`config.mk`:
```
export PLATFORM = ihp-sg13g2
export DESIGN_NAME = cla_pipe_adder_flat
export DESIGN_NICKNAME = d
export VERILOG_FILES = /design/src/rtl/cla_pipe_adder_if.sv /design/src/rtl/cla_pipe_adder.sv /design/src/flat_wrapper.sv
export SDC_FILE = /design/constraint.sdc
export NUM_CORES = 1
export LEC_CHECK = 0
export BUFFER_PORTS_ARGS = -buffer_cell sg13g2_buf_4
export CORE_ASPECT_RATIO = 1.25
export CORE_UTILIZATION = 45
export DETAILED_ROUTE_END_ITERATION = 10
export GPL_TIMING_DRIVEN = 0
export PLACE_DENSITY_LB_ADDON = 0.12
export SETUP_SLACK_MARGIN = 0.02
export SLEW_MARGIN = 5
export SYNTH_ARGS = -nofsm -noshare
export SYNTH_HDL_FRONTEND = slang
export SYNTH_SLANG_ARGS = --single-unit
```
`constraint.sdc`:
```
create_clock -name clk -period 6.6 [get_ports clk]
set_input_delay 1.98 -clock clk [delete_from_list [all_inputs] [get_ports clk]]
set_output_delay 1.98 -clock clk [all_outputs]
set_load 0.02 [all_outputs]
```
`src/rtl/cla_pipe_adder_if.sv`:
```
// Operand/result handshake bundle for cla_pipe_adder; slave is the adder side, master the requester.
interface cla_pipe_adder_if #(
  parameter int WIDTH = 32
);
  logic             in_valid;
  logic             in_ready;
  logic [WIDTH-1:0] a;
  logic [WIDTH-1:0] b;
  logic             cin;
  logic             sub;
  logic             out_valid;
  logic             out_ready;
  logic [WIDTH-1:0] sum;
  logic             cout;
  logic             ovf;
  logic             zero;

  modport master (
    output in_valid, a, b, cin, sub, out_ready,
    input  in_ready, out_valid, sum, cout, ovf, zero
  );

  modport slave (
    input  in_valid, a, b, cin, sub, out_ready,
    output in_ready, out_valid, sum, cout, ovf, zero
  );
endinterface

```
`src/rtl/cla_pipe_adder.sv`:
```
// Pipelined CLA add/sub, one GROUP-bit slice per stage; latency STAGES cycles, whole pipe stalls while a
// result waits on out_ready. Define CLA_PIPE_SAT_EN to clamp signed overflow in the final stage.
module cla_pipe_adder #(
  parameter int WIDTH = 32,
  parameter int GROUP = 8
) (
  input logic             clk,
  input logic             rst,
  cla_pipe_adder_if.slave bus
);
  localparam int STAGES = WIDTH / GROUP;
  localparam int L      = STAGES - 1;

  logic             adv;
  logic             out_valid_q;
  logic [WIDTH-1:0] b_eff;
  logic             c0;

  assign adv          = !out_valid_q || bus.out_ready;
  assign bus.in_ready = adv;
  assign b_eff        = bus.sub ? ~bus.b : bus.b;
  assign c0           = bus.sub | bus.cin;

  // Stage k owns the registers that feed it; operands shrink by one slice per stage while the
  // resolved low result grows, so the last stage sees a full word.
  for (genvar k = 0; k < STAGES; k++) begin : g_stage
    localparam int WK = WIDTH - k * GROUP;

    logic                     vld;
    logic                     ci;
    logic [WK-1:0]            oa;
    logic [WK-1:0]            ob;
    logic [(k+1)*GROUP-1:0]   res;
    logic [GROUP-1:0]         g;
    logic [GROUP-1:0]         p;
    logic [GROUP-1:0]         s;
    logic [GROUP:0]           c;

    if (k == 0) begin : g_head
      assign vld = bus.in_valid;
      assign ci  = c0;
      assign oa  = bus.a;
      assign ob  = b_eff;
      assign res = s;
    end else begin : g_reg
      logic                 vld_q;
      logic                 ci_q;
      logic [WK-1:0]        a_q;
      logic [WK-1:0]        b_q;
      logic [k*GROUP-1:0]   lo_q;

      always_ff @(posedge clk or posedge rst) begin
        if (rst) begin
          vld_q <= 1'b0;
          ci_q  <= 1'b0;
          a_q   <= '0;
          b_q   <= '0;
          lo_q  <= '0;
        end else if (adv) begin
          vld_q <= g_stage[k-1].vld;
          ci_q  <= g_stage[k-1].c[GROUP];
          a_q   <= g_stage[k-1].oa[WK+GROUP-1:GROUP];
          b_q   <= g_stage[k-1].ob[WK+GROUP-1:GROUP];
          lo_q  <= g_stage[k-1].res;
        end
      end

      assign vld = vld_q;
      assign ci  = ci_q;
      assign oa  = a_q;
      assign ob  = b_q;
      assign res = {s, lo_q};
    end

    assign g = oa[GROUP-1:0] & ob[GROUP-1:0];
    assign p = oa[GROUP-1:0] ^ ob[GROUP-1:0];

    // Flat lookahead: every carry is a two-level sum of generate/propagate products.
    always_comb begin : p_cla
      logic pp;
      pp   = 1'b0;
      c    = '0;
      c[0] = ci;
      for (int i = 0; i < GROUP; i++) begin
        pp = ci;
        for (int j = 0; j <= i; j++) pp = pp & p[j];
        c[i+1] = pp;
        for (int j = 0; j <= i; j++) begin
          pp = g[j];
          for (int m = j + 1; m <= i; m++) pp = pp & p[m];
          c[i+1] = c[i+1] | pp;
        end
      end
    end

    assign s = p ^ c[GROUP-1:0];
  end

  logic [WIDTH-1:0] raw;
  logic [WIDTH-1:0] res_fin;
  logic             co;
  logic             ovf_n;
  logic [WIDTH-1:0] sum_q;
  logic             cout_q;
  logic             ovf_q;
  logic             zero_q;

  assign raw   = g_stage[L].res;
  assign co    = g_stage[L].c[GROUP];
  assign ovf_n = co ^ g_stage[L].c[GROUP-1];

`ifdef CLA_PIPE_SAT_EN
  logic a_msb;
  assign a_msb = g_stage[L].oa[GROUP-1];

  always_comb begin
    res_fin = raw;
    if (ovf_n) res_fin = a_msb ? {1'b1, {(WIDTH-1){1'b0}}} : {1'b0, {(WIDTH-1){1'b1}}};
  end
`else
  assign res_fin = raw;
`endif

  // Data only loads with a valid beat so outputs stay put across bubbles.
  always_ff @(posedge clk or posedge rst) begin
    if (rst) begin
      out_valid_q <= 1'b0;
      sum_q       <= '0;
      cout_q      <= 1'b0;
      ovf_q       <= 1'b0;
      zero_q      <= 1'b0;
    end else if (adv) begin
      out_valid_q <= g_stage[L].vld;
      if (g_stage[L].vld) begin
        sum_q  <= res_fin;
        cout_q <= co;
        ovf_q  <= ovf_n;
        zero_q <= (res_fin == '0);
      end
    end
  end

  assign bus.out_valid = out_valid_q;
  assign bus.sum       = sum_q;
  assign bus.cout      = cout_q;
  assign bus.ovf       = ovf_q;
  assign bus.zero      = zero_q;
endmodule

```
`src/flat_wrapper.sv`:
```
// flat-port wrapper written by rule: the top's interface ports become plain ports
module cla_pipe_adder_flat 
#(
  parameter int WIDTH = 32,
  parameter int GROUP = 8
)
  (clk, rst, bus_in_valid, bus_a, bus_b, bus_cin, bus_sub, bus_out_ready, bus_in_ready, bus_out_valid, bus_sum, bus_cout, bus_ovf, bus_zero);
  cla_pipe_adder_if #(.WIDTH(WIDTH)) bus_i ();
  input logic clk;
  input logic rst;
  input wire logic [$bits(bus_i.in_valid)-1:0] bus_in_valid;
  input wire logic [$bits(bus_i.a)-1:0] bus_a;
  input wire logic [$bits(bus_i.b)-1:0] bus_b;
  input wire logic [$bits(bus_i.cin)-1:0] bus_cin;
  input wire logic [$bits(bus_i.sub)-1:0] bus_sub;
  input wire logic [$bits(bus_i.out_ready)-1:0] bus_out_ready;
  output wire logic [$bits(bus_i.in_ready)-1:0] bus_in_ready;
  output wire logic [$bits(bus_i.out_valid)-1:0] bus_out_valid;
  output wire logic [$bits(bus_i.sum)-1:0] bus_sum;
  output wire logic [$bits(bus_i.cout)-1:0] bus_cout;
  output wire logic [$bits(bus_i.ovf)-1:0] bus_ovf;
  output wire logic [$bits(bus_i.zero)-1:0] bus_zero;
  assign bus_i.in_valid = bus_in_valid;
  assign bus_i.a = bus_a;
  assign bus_i.b = bus_b;
  assign bus_i.cin = bus_cin;
  assign bus_i.sub = bus_sub;
  assign bus_i.out_ready = bus_out_ready;
  assign bus_in_ready = bus_i.in_ready;
  assign bus_out_valid = bus_i.out_valid;
  assign bus_sum = bus_i.sum;
  assign bus_cout = bus_i.cout;
  assign bus_ovf = bus_i.ovf;
  assign bus_zero = bus_i.zero;
  cla_pipe_adder #(.WIDTH(WIDTH), .GROUP(GROUP)) u_core (.clk(clk), .rst(rst), .bus(bus_i));
endmodule
```
`ihp-sg13g2_excerpts/config.mk`:
```
# Some lines of ihp-sg13g2/config.mk
# A value set with ?= is a default, which the design's own settings replace.
export DONT_USE_CELLS += \
sg13g2_lgcp_1 \
sg13g2_sighold \
sg13g2_slgcp_1 \
sg13g2_dfrbp_2
export IO_PLACER_V ?= Metal2
export IO_PLACER_H ?= Metal3
export CORE_MARGIN ?= 17.5
export PLACE_DENSITY ?= 0.65
export MIN_ROUTING_LAYER    ?= Metal2
export MAX_ROUTING_LAYER    ?= Metal5
```
`ihp-sg13g2_excerpts/tech.lef`:
```
# Some lines of ihp-sg13g2/lef/sg13g2_tech.lef
LAYER Metal1
  TYPE ROUTING ;
  DIRECTION HORIZONTAL ;
  PITCH 0.42 ;
  WIDTH 0.16 ;
END Metal1
LAYER Metal2
  TYPE ROUTING ;
  DIRECTION VERTICAL ;
  PITCH 0.48 ;
  WIDTH 0.20 ;
END Metal2
LAYER Metal3
  TYPE ROUTING ;
  DIRECTION HORIZONTAL ;
  PITCH 0.42 ;
  WIDTH 0.20 ;
END Metal3
LAYER Metal4
  TYPE ROUTING ;
  DIRECTION VERTICAL ;
  PITCH 0.48 ;
  WIDTH 0.20 ;
END Metal4
LAYER Metal5
  TYPE ROUTING ;
  DIRECTION HORIZONTAL ;
  PITCH 0.42 ;
  WIDTH 0.20 ;
END Metal5
# Some lines of ihp-sg13g2/lef/sg13g2_stdcell.lef
SITE CoreSite
  CLASS CORE ;
  SIZE 0.48 BY 3.78 ;
END CoreSite
```
`ihp-sg13g2_excerpts/setRC.tcl`:
```
# Some lines of ihp-sg13g2/setRC.tcl
# Resistance in kohm and capacitance in pF, per um of wire. Final timing uses extracted values instead.
set_layer_rc -layer Metal2 -resistance 2.53519E-03 -capacitance 1.69121E-04
set_layer_rc -layer Metal3 -resistance 1.54329E-03 -capacitance 1.82832E-04
set_layer_rc -layer Metal4 -resistance 6.31424E-04 -capacitance 1.66454E-04
set_layer_rc -layer Metal5 -resistance 6.84051E-04 -capacitance 8.57431E-05
set_wire_rc -signal -resistance 2.07259E-03 -capacitance 1.73072E-04
set_wire_rc -clock -resistance 2.48603E-03 -capacitance 1.44812E-04
```
`ihp-sg13g2_excerpts/cells.lib`:
```
/* Parts of the Liberty data used for synthesis and timing (excerpt, values as in the source).
   Cells: for some kinds of gate, the type with the most instances after synthesis. It also covers
   part of the worst setup path after layout. Delay tables are given for some arcs of that path, cut
   to the rows and columns near its slews and loads. Further tables are examples, with their first
   few index points only. Everything else is left out. */
/* ihp-sg13g2/lib/sg13g2_stdcell_typ_1p20V_25C.lib */
library (sg13g2_stdcell_typ_1p20V_25C) {
  delay_model : table_lookup;
  capacitive_load_unit (1,pf);
  leakage_power_unit : "1pW";
  time_unit : "1ns";
  voltage_unit : "1V";
  nom_temperature : 25;
  nom_voltage : 1.2;
  operating_conditions (sg13g2_stdcell_typ_1p20V_25C) {
    process : 1;
    temperature : 25;
    voltage : 1.2;
  }
  power_lut_template (POWER_7x7ds1) {
    variable_1 : input_transition_time;
    variable_2 : total_output_net_capacitance;
  }
  lu_table_template (TIMING_DELAY_7x7ds1) {
    variable_1 : input_net_transition;
    variable_2 : total_output_net_capacitance;
  }
  power_lut_template (passive_POWER_7x1ds1) {
    variable_1 : input_transition_time;
  }
  cell (sg13g2_buf_1) {
    area : 7.2576;
    pin (X) {
      direction : "output";
      function : "A";
      timing () {
        related_pin : "A";
        timing_sense : positive_unate;
        timing_type : combinational;
        cell_rise (TIMING_DELAY_7x7ds1) {
          index_1 ("0.0186, 0.0966, 0.174, 0.3294, 0.6408");
          index_2 ("0.001, 0.0234, 0.039, 0.0648, 0.108");
          values ( \
            "0.0497009, 0.115315, 0.158891, 0.230819, 0.350969", \
            "0.0829743, 0.149228, 0.192875, 0.26469, 0.385024", \
            "0.103788, 0.170779, 0.214343, 0.286279, 0.406452", \
            "0.132908, 0.202704, 0.246186, 0.317797, 0.437829", \
            "0.172056, 0.249008, 0.292117, 0.363637, 0.483223" \
          );
        }
        cell_fall (TIMING_DELAY_7x7ds1) {
          index_1 ("0.0186, 0.0966, 0.174");
          index_2 ("0.001, 0.0234");
          values ( \
            "0.0526983, 0.107891", \
            "0.0854813, 0.142136", \
            "0.105421, 0.163464" \
          );
        }
      }
    }
    pin (A) {
      direction : "input";
      capacitance : 0.00226339;
      rise_capacitance : 0.00229273;
      fall_capacitance : 0.00223405;
    }
  }
  cell (sg13g2_buf_4) {
    area : 14.5152;
    pin (X) {
      direction : "output";
      function : "A";
      timing () {
        related_pin : "A";
        timing_sense : positive_unate;
        timing_type : combinational;
        cell_rise (TIMING_DELAY_7x7ds1) {
          index_1 ("0.0186, 0.0966, 0.174, 0.3294");
          index_2 ("0.001, 0.0936");
          values ( \
            "0.0708627, 0.146472", \
            "0.112562, 0.189354", \
            "0.142069, 0.221334", \
            "0.186016, 0.270647" \
          );
        }
      }
    }
    pin (A) {
      direction : "input";
      capacitance : 0.00370215;
      rise_capacitance : 0.0038592;
      fall_capacitance : 0.00354511;
    }
  }
  cell (sg13g2_dfrbpq_1) {
    area : 48.9888;
    cell_leakage_power : 510.516;
    pin (Q) {
      direction : "output";
      function : "IQ";
    }
    pin (CLK) {
      direction : "input";
      capacitance : 0.00276968;
      rise_capacitance : 0.00296935;
      fall_capacitance : 0.00253673;
      internal_power () {
        rise_power (passive_POWER_7x1ds1) {
          index_1 ("0.0186, 0.0966");
          values ( \
            "0.0110468, 0.0106605" \
          );
        }
      }
    }
    pin (D) {
      direction : "input";
      capacitance : 0.00141962;
      rise_capacitance : 0.00140953;
      fall_capacitance : 0.00142972;
    }
    pin (RESET_B) {
      direction : "input";
      capacitance : 0.00508666;
      rise_capacitance : 0.00509659;
      fall_capacitance : 0.00507838;
    }
    ff (IQ,IQN) {
      clear : "RESET_B'";
      clocked_on : "CLK";
      next_state : "D";
    }
  }
  cell (sg13g2_inv_1) {
    area : 5.4432;
    pin (Y) {
      direction : "output";
      function : "!(A)";
      timing () {
        related_pin : "A";
        timing_sense : negative_unate;
        timing_type : combinational;
        cell_rise (TIMING_DELAY_7x7ds1) {
          index_1 ("0.0186, 0.0966");
          index_2 ("0.001, 0.0234");
          values ( \
            "0.0205647, 0.0848969", \
            "0.0398334, 0.127379" \
          );
        }
      }
    }
    pin (A) {
      direction : "input";
      capacitance : 0.00286745;
      rise_capacitance : 0.0029192;
      fall_capacitance : 0.00281571;
    }
  }
  cell (sg13g2_mux2_1) {
    area : 18.144;
    cell_leakage_power : 246.339;
    pin (X) {
      direction : "output";
      function : "(!S*A0)+(S*A1)";
      internal_power () {
        related_pin : "S";
        rise_power (POWER_7x7ds1) {
          index_1 ("0.0186, 0.0966");
          index_2 ("0.001, 0.0234");
          values ( \
            "0.00907677, 0.00945737", \
            "0.00898543, 0.00934673" \
          );
        }
      }
    }
    pin (A0) {
      direction : "input";
      capacitance : 0.00278055;
      rise_capacitance : 0.00282301;
      fall_capacitance : 0.00273808;
    }
    pin (A1) {
      direction : "input";
      capacitance : 0.00288461;
      rise_capacitance : 0.0029269;
      fall_capacitance : 0.00284232;
    }
    pin (S) {
      direction : "input";
      capacitance : 0.00505031;
      rise_capacitance : 0.00509659;
      fall_capacitance : 0.00500403;
    }
  }
  cell (sg13g2_nand2_1) {
    area : 7.2576;
    cell_leakage_power : 81.2456;
    pin (Y) {
      direction : "output";
      function : "!(A*B)";
    }
    pin (A) {
      direction : "input";
      capacitance : 0.00288593;
      rise_capacitance : 0.00292764;
      fall_capacitance : 0.00284422;
    }
    pin (B) {
      direction : "input";
      capacitance : 0.00297812;
      rise_capacitance : 0.00309603;
      fall_capacitance : 0.0028602;
    }
  }
  cell (sg13g2_nor2b_1) {
    area : 9.072;
    pin (Y) {
      direction : "output";
      function : "!(A+!B_N)";
      timing () {
        related_pin : "A";
        timing_sense : negative_unate;
        timing_type : combinational;
        cell_fall (TIMING_DELAY_7x7ds1) {
          index_1 ("0.0186, 0.0966, 0.174");
          index_2 ("0.001, 0.0234, 0.039");
          values ( \
            "0.0218649, 0.0737125, 0.108211", \
            "0.0430792, 0.119788, 0.157283", \
            "0.0544813, 0.15415, 0.198173" \
          );
        }
      }
    }
    pin (A) {
      direction : "input";
      capacitance : 0.00292348;
      rise_capacitance : 0.00299738;
      fall_capacitance : 0.00284958;
    }
    pin (B_N) {
      direction : "input";
      capacitance : 0.00226593;
      rise_capacitance : 0.00229613;
      fall_capacitance : 0.00223574;
    }
  }
  cell (sg13g2_o21ai_1) {
    area : 9.072;
    cell_leakage_power : 126.64;
    pin (Y) {
      direction : "output";
      function : "!((A1+A2)*B1)";
    }
    pin (A1) {
      direction : "input";
      capacitance : 0.00337155;
      rise_capacitance : 0.00346418;
      fall_capacitance : 0.00327892;
    }
    pin (A2) {
      direction : "input";
      capacitance : 0.0033406;
      rise_capacitance : 0.00352754;
      fall_capacitance : 0.00315366;
    }
    pin (B1) {
      direction : "input";
      capacitance : 0.00320963;
      rise_capacitance : 0.00329962;
      fall_capacitance : 0.00311964;
    }
  }
  cell (sg13g2_xnor2_1) {
    area : 14.5152;
    cell_leakage_power : 194.767;
    pin (Y) {
      direction : "output";
      function : "!(A^B)";
    }
    pin (A) {
      direction : "input";
      capacitance : 0.00562179;
      rise_capacitance : 0.00565498;
      fall_capacitance : 0.0055886;
    }
    pin (B) {
      direction : "input";
      capacitance : 0.00508831;
      rise_capacitance : 0.00510961;
      fall_capacitance : 0.00506701;
    }
  }
}
```
# After elaboration in Yosys (flattened, before gate mapping)
# Cells that the tools add are included.
[totals]
reg_bits = 186
input_bits = 70
output_inout_bits = 37
wordCells = 328
[op_classes]
muxes = 1
n_bitwise = 303
reduce_logical = 4
[ops]
columns = ["operator", "n"]
rows = [
  ["$or 1x1->1", 145],
  ["$and 1x1->1", 144],
  ["$xor 8x8->8", 8],
  ["$and 8x8->8", 4],
  ["$logic_not 32->1", 1],
  ["$mux 32", 1],
  ["$not 32->32", 1],
  ["$reduce_and 2->1", 1],
  ["$logic_not 1->1", 1],
  ["$logic_or 1x1->1", 1],
  ["$xor 1x1->1", 1],
]

# Logic depth before layout (Yosys ltp)
[depth]
word_depth = 19
mapped_depth = 10
depth_no_buf = 8

# Least setup slack after synthesis
# No wires, ideal clock.
[synth_timing]
path_type = "input -> output"
from = "input bus_out_ready"
to = "output bus_in_ready"
arrival_time_ps = 2565
t_required_ps = 4620
slack_ps = 2055
cell_stages = 5
n_path_buf = 3
path_cell_list = "nor2b_1 > buf_1 > inv_1 > buf_1 > buf_1"
[synth_via]
elab_chain_len = 1
[synth_rtl]
columns = ["element", "line_no", "source"]
rows = [
  ["from (decl)", "flat_wrapper.sv:16", "input wire logic [$bits(bus_i.out_ready)-1:0] bus_out_ready;"],
  ["$logic_or 1x1->1", "cla_pipe_adder.sv:19", "assign adv = !out_valid_q || bus.out_ready;"],
  ["to (decl)", "flat_wrapper.sv:17", "output wire logic [$bits(bus_i.in_ready)-1:0] bus_in_ready;"],
]
# Every way passes these cells.

# Final worst setup path
# Same ends and word-level chain as after synthesis.

# The excerpt's cells in the synthesized netlist
[synth_cell_usage]
columns = ["lib_cell", "n", "area_um2"]
rows = [
  ["dfrbpq_1", 186, 9111.9],
  ["mux2_1", 121, 2195.4],
  ["nand2_1", 86, 624.2],
  ["o21ai_1", 80, 725.8],
  ["xnor2_1", 68, 987.0],
  ["buf_1", 51, 370.1],
  ["inv_1", 18, 98.0],
  ["nor2b_1", 4, 36.3],
  ["buf_4", 1, 14.5],
  ["types not in the excerpt (25)", 250, 2774.0],
  ["all cells", 865, 16937.2],
]

# Worst setup path after layout, arc by arc
# With extracted wires. A load is pins plus wire; the timer also models wire resistance, so a delay can differ from the table's value at that load.
[layout_path_start]
path_type = "input -> output"
input_arrival_ns = 1.9800
[layout_path_arcs]
columns = ["lib_cell", "arc", "edge_in_out", "wire_delay_in_ns", "input_transition_ns", "fanout", "output_load_pF", "cell_delay_ns", "t_out_ns"]
rows = [
  ["buf_4", "A -> X", "rise -> rise", 0.0000, 0.0001, 1, 0.0134, 0.0710, 2.0510],
  ["nor2b_1", "A -> Y", "rise -> fall", 0.0004, 0.0295, 1, 0.0028, 0.0292, 2.0806],
  ["buf_1", "A -> X", "fall -> fall", 0.0000, 0.0241, 4, 0.0163, 0.0927, 2.1733],
  ["inv_1", "A -> Y", "fall -> rise", 0.0001, 0.0588, 3, 0.0176, 0.0870, 2.2604],
  ["buf_1", "A -> X", "rise -> rise", 0.0001, 0.0841, 8, 0.0504, 0.2182, 2.4787],
  ["buf_1", "A -> X", "rise -> rise", 0.0020, 0.2102, 3, 0.0165, 0.1573, 2.6380],
  ["buf_1", "A -> X", "rise -> rise", 0.0000, 0.0781, 8, 0.0391, 0.1848, 2.8229],
  ["buf_1", "A -> X", "rise -> rise", 0.0004, 0.1644, 3, 0.0264, 0.1761, 2.9994],
  ["buf_1", "A -> X", "rise -> rise", 0.0002, 0.1142, 8, 0.0521, 0.2335, 3.2330],
  ["buf_4", "A -> X", "rise -> rise", 0.0008, 0.2166, 1, 0.0266, 0.1762, 3.4101],
]
[layout_capture]
arrival_time_ns = 3.4107
t_required_ns = 4.6200
slack_ns = 1.2093

==> qor.csv <==
metric;value;unit
die_h;252;um
clock-sinks;186;
synth_xor_area_frac;0.0754;
metal2_length;17400;um
cp_slowest_cell;buf_1;
layout-drive-gt1-share;0.150;
coreArea;37200;um2
ys_warn_count;1;
synthFlopType;dfrbpq_1;
clk_latency;0.37;ns
areaGrowthSynthToFinish;20.3;%
cap_violations;0;
cts_tree;done;
drt-total-wl;33100;um
metal3_length;15200;um
tightest_slew;0.365;ns
setup.worst_path.end_class;primary output;
drv_slew;0;
first_iter_violations;265;
yosys.area.top_type;dfrbpq_1;
ir_drop;4.13;mV
dieArea;52500;um2
muxShareOfSynthArea;0.130;
synth-simple-area-share;0.117;
metal4_length;549;um
internal_power;3.61;mW
clock_skew;0.00513;ns
clockBufferDepth;3;
netlist_top_cells_area;dfrbpq_1 54%, mux2_1 13%, xnor2_1 5.8%;
status;finished with violations;
path_delay_family;buffers and inverters;
sw_frac_of_total;0.255;
cpMostUsedCell;buf_1;
cts.clk_slew.worst_paths;0.03;ns
drcViolationCount;0;
vias;6745;
dr.pass1.iters;4;
p_leak;1210;nW
num_rows;57;
fmax;0.186;GHz
antenna_found_initial;0;
seqPwrFrac;0.498;
numCtsBuffers;49;
setup_viol;0;
power_frac_comb;0.280;
syn_avg_cell_area;19.6;um2
metal4_usage;0.00185;
grt_max_degree;17;
cts_max_level;5;
use_metal3;0.143;
tap_cells;0;
pwr_density_cell;238;nW/um2
report.final.hold_viol_count;0;
antennaDiodeCount;0;
viasPerCell;6.21;
synth.most_common_cell;dfrbpq_1;
wire_per_inst;30.5;um
critPathBufInv;9;
clkPwrFrac;0.222;
grt_pass1_wl;50900;um
die_x;209;um
cts_setup_buffers;0;
period_share;0.817;
nets;1153;
switchingPower;1.23;mW
critPathKind;in2out;
critPathMaxFanout;8;
cts_resized;0;
portBuffers;95;
cp-start-kind;input port;
syn-instance-count;865;
pin_count;107;
synth-compound-area-share;0.0930;
critPathMaxStageDelay;0.23;ns
worstPathCellList;buf_4 > nor2b_1 > buf_1 > inv_1 > buf_1 > buf_1 > buf_1 > buf_1 > buf_1 > buf_4;
syn_area;16900;um2
rsz0062_at_grt;no;
yosysSeqAreaShare;0.538;
drv_fanout;1;
synth_cell_type_count;34;
grt-ovfl-total;0;
synth_comb_area_leader;multiplexers;
slew-limit-headroom;0.854;
gp_congestion;0.499;
stdcell_count;1087;
busiest_layer;Metal2;
post-route-min-period;5.39;ns
hold_buffers;0;
start_util;0.455;
dp.cells;1032;
detail-route-antenna-nets;0;
grt_pass1_vias;7190;
setup_ws;1.21;ns
pre_cts_ws;1.17;ns
cp.required;4.62;ns
use_metal2;0.208;
hpwlAfterDp;26200;um
cts-root-buf;buf_8;
synth_top_area_frac;0.538;
track_usage;0.0866;
min_path_type;reg2reg;
ys_ff_latch;186;
synth_nets;935;
critPathArrivalTime;3.41;ns
violations;max-fanout violations;
synth_commonest_cells;186 x dfrbpq_1, 121 x mux2_1, 86 x nand2_1, 80 x o21ai_1, 68 x xnor2_1;
[state kept, by name, indices dropped and copies added, names as in the netlist]
| name | count |
|---|---|
| u_core.g_stage.g_reg.lo_q | 48 |
| u_core.bus.out_valid | 1 |
| u_core.bus.ovf | 1 |
| u_core.bus.sum | 32 |
| u_core.g_stage.g_reg.a_q | 48 |
| u_core.g_stage.ci | 3 |
| u_core.bus.zero | 1 |
| u_core.g_stage.g_reg.b_q | 48 |
| u_core.g_stage.g_reg.vld_q | 3 |
| u_core.bus.cout | 1 |
[stage by stage]
stage | util | power, mW | setup TNS [ns] | hold WS (ns) | area (um2)
6_report | 0.547 | 4.84 | 0 | 0.279 | 20400
5_1_grt | 0.547 | 5.08 | 0 | 0.284 | 20400
4_1_cts | 0.547 | 4.87 | 0 | 0.284 | 20400
3_5_place_dp | 0.506 | 3.79 | 0 | 0.276 | 18800
3_3_place_gp | 0.492 | 3.75 | -5.60 | 0.270 | 18300
2_1_floorplan | - | 3.34 | 0 | 0.262 | 16900
[cell type report]
cell class	count	area (um2)
fillers	1980	16900
flip-flops and latches	186	9110
multi-input cells	596	7020
repair buffers	167	1900
clock buffers	49	1500
plain buffers	65	706
inverters	18	98.0
clock inverters	6	32.7
[power by group through the flow]
stage | combinational [mW] | clock, mW | sequential, mW
global placement | 1.30 | 0 | 2.45
global route | 1.49 | 1.13 | 2.46
finish | 1.35 | 1.08 | 2.41
floorplan | 0.914 | 0 | 2.42
CTS | 1.37 | 1.08 | 2.42
detailed placement | 1.36 | 0 | 2.43
[worst paths after layout]
| path | start | to | slack (ns) | depth (start not counted) |
|---|---|---|---|---|
| worst max register to register | u_core.bus.out_valid | u_core.bus.sum[5] | 4.72 | 10 |
| worst min register to register | u_core.g_stage[1].g_reg.lo_q[1] | u_core.g_stage[1].g_reg.lo_q[1] | 0.28 | 2 |
| min in group asynchronous | rst | u_core.g_stage[3].g_reg.lo_q[23] | 2.16 | 4 |
| max in group asynchronous | rst | u_core.g_stage[1].g_reg.a_q[6] | 3.92 | 6 |
| worst max-delay path | bus_out_ready | bus_in_ready | 1.21 | 10 |
| worst min-delay path | u_core.g_stage[1].g_reg.lo_q[1] | u_core.g_stage[1].g_reg.lo_q[1] | 0.28 | 2 |
[cells by family after synthesis]
logic type,count (synthesis)
xor+xnor,88
mux,121
simple gates,231
compound gates,156
flops,186
buf+inv,83
[routing by layer]
| metal | up-vias | share of wire |
|---|---|---|
| Metal5 | - | 0 |
| Metal4 | 0 | 0.017 |
| Metal3 | 84 | 0.46 |
| Metal2 | 3070 | 0.53 |
| Metal1 | 3591 | - |
[worst reg2reg max path: cells and delay by family, from the launching register on]
kind | cells | stage delay (ns)
multiplexers | 1 | 0.24
flip-flops | 1 | 0.21
AND/OR/NAND/NOR | 2 | 0.21
buffers and inverters | 7 | 1.11
[placed cells by master, fill, tap and decap left out, types with 19 or more instances in the layout]
| cell | n |
|---|---|
| o21ai_1 | 80 |
| a21oi_1 | 39 |
| a221oi_1 | 19 |
| xnor2_1 | 68 |
| buf_4 | 96 |
| mux2_1 | 121 |
| inv_1 | 24 |
| buf_1 | 123 |
| nor2_1 | 47 |
| dfrbpq_1 | 186 |
| buf_8 | 42 |
| nand2_1 | 86 |
| xor2_1 | 20 |
Note: power is estimated with default switching activity, not from simulation.
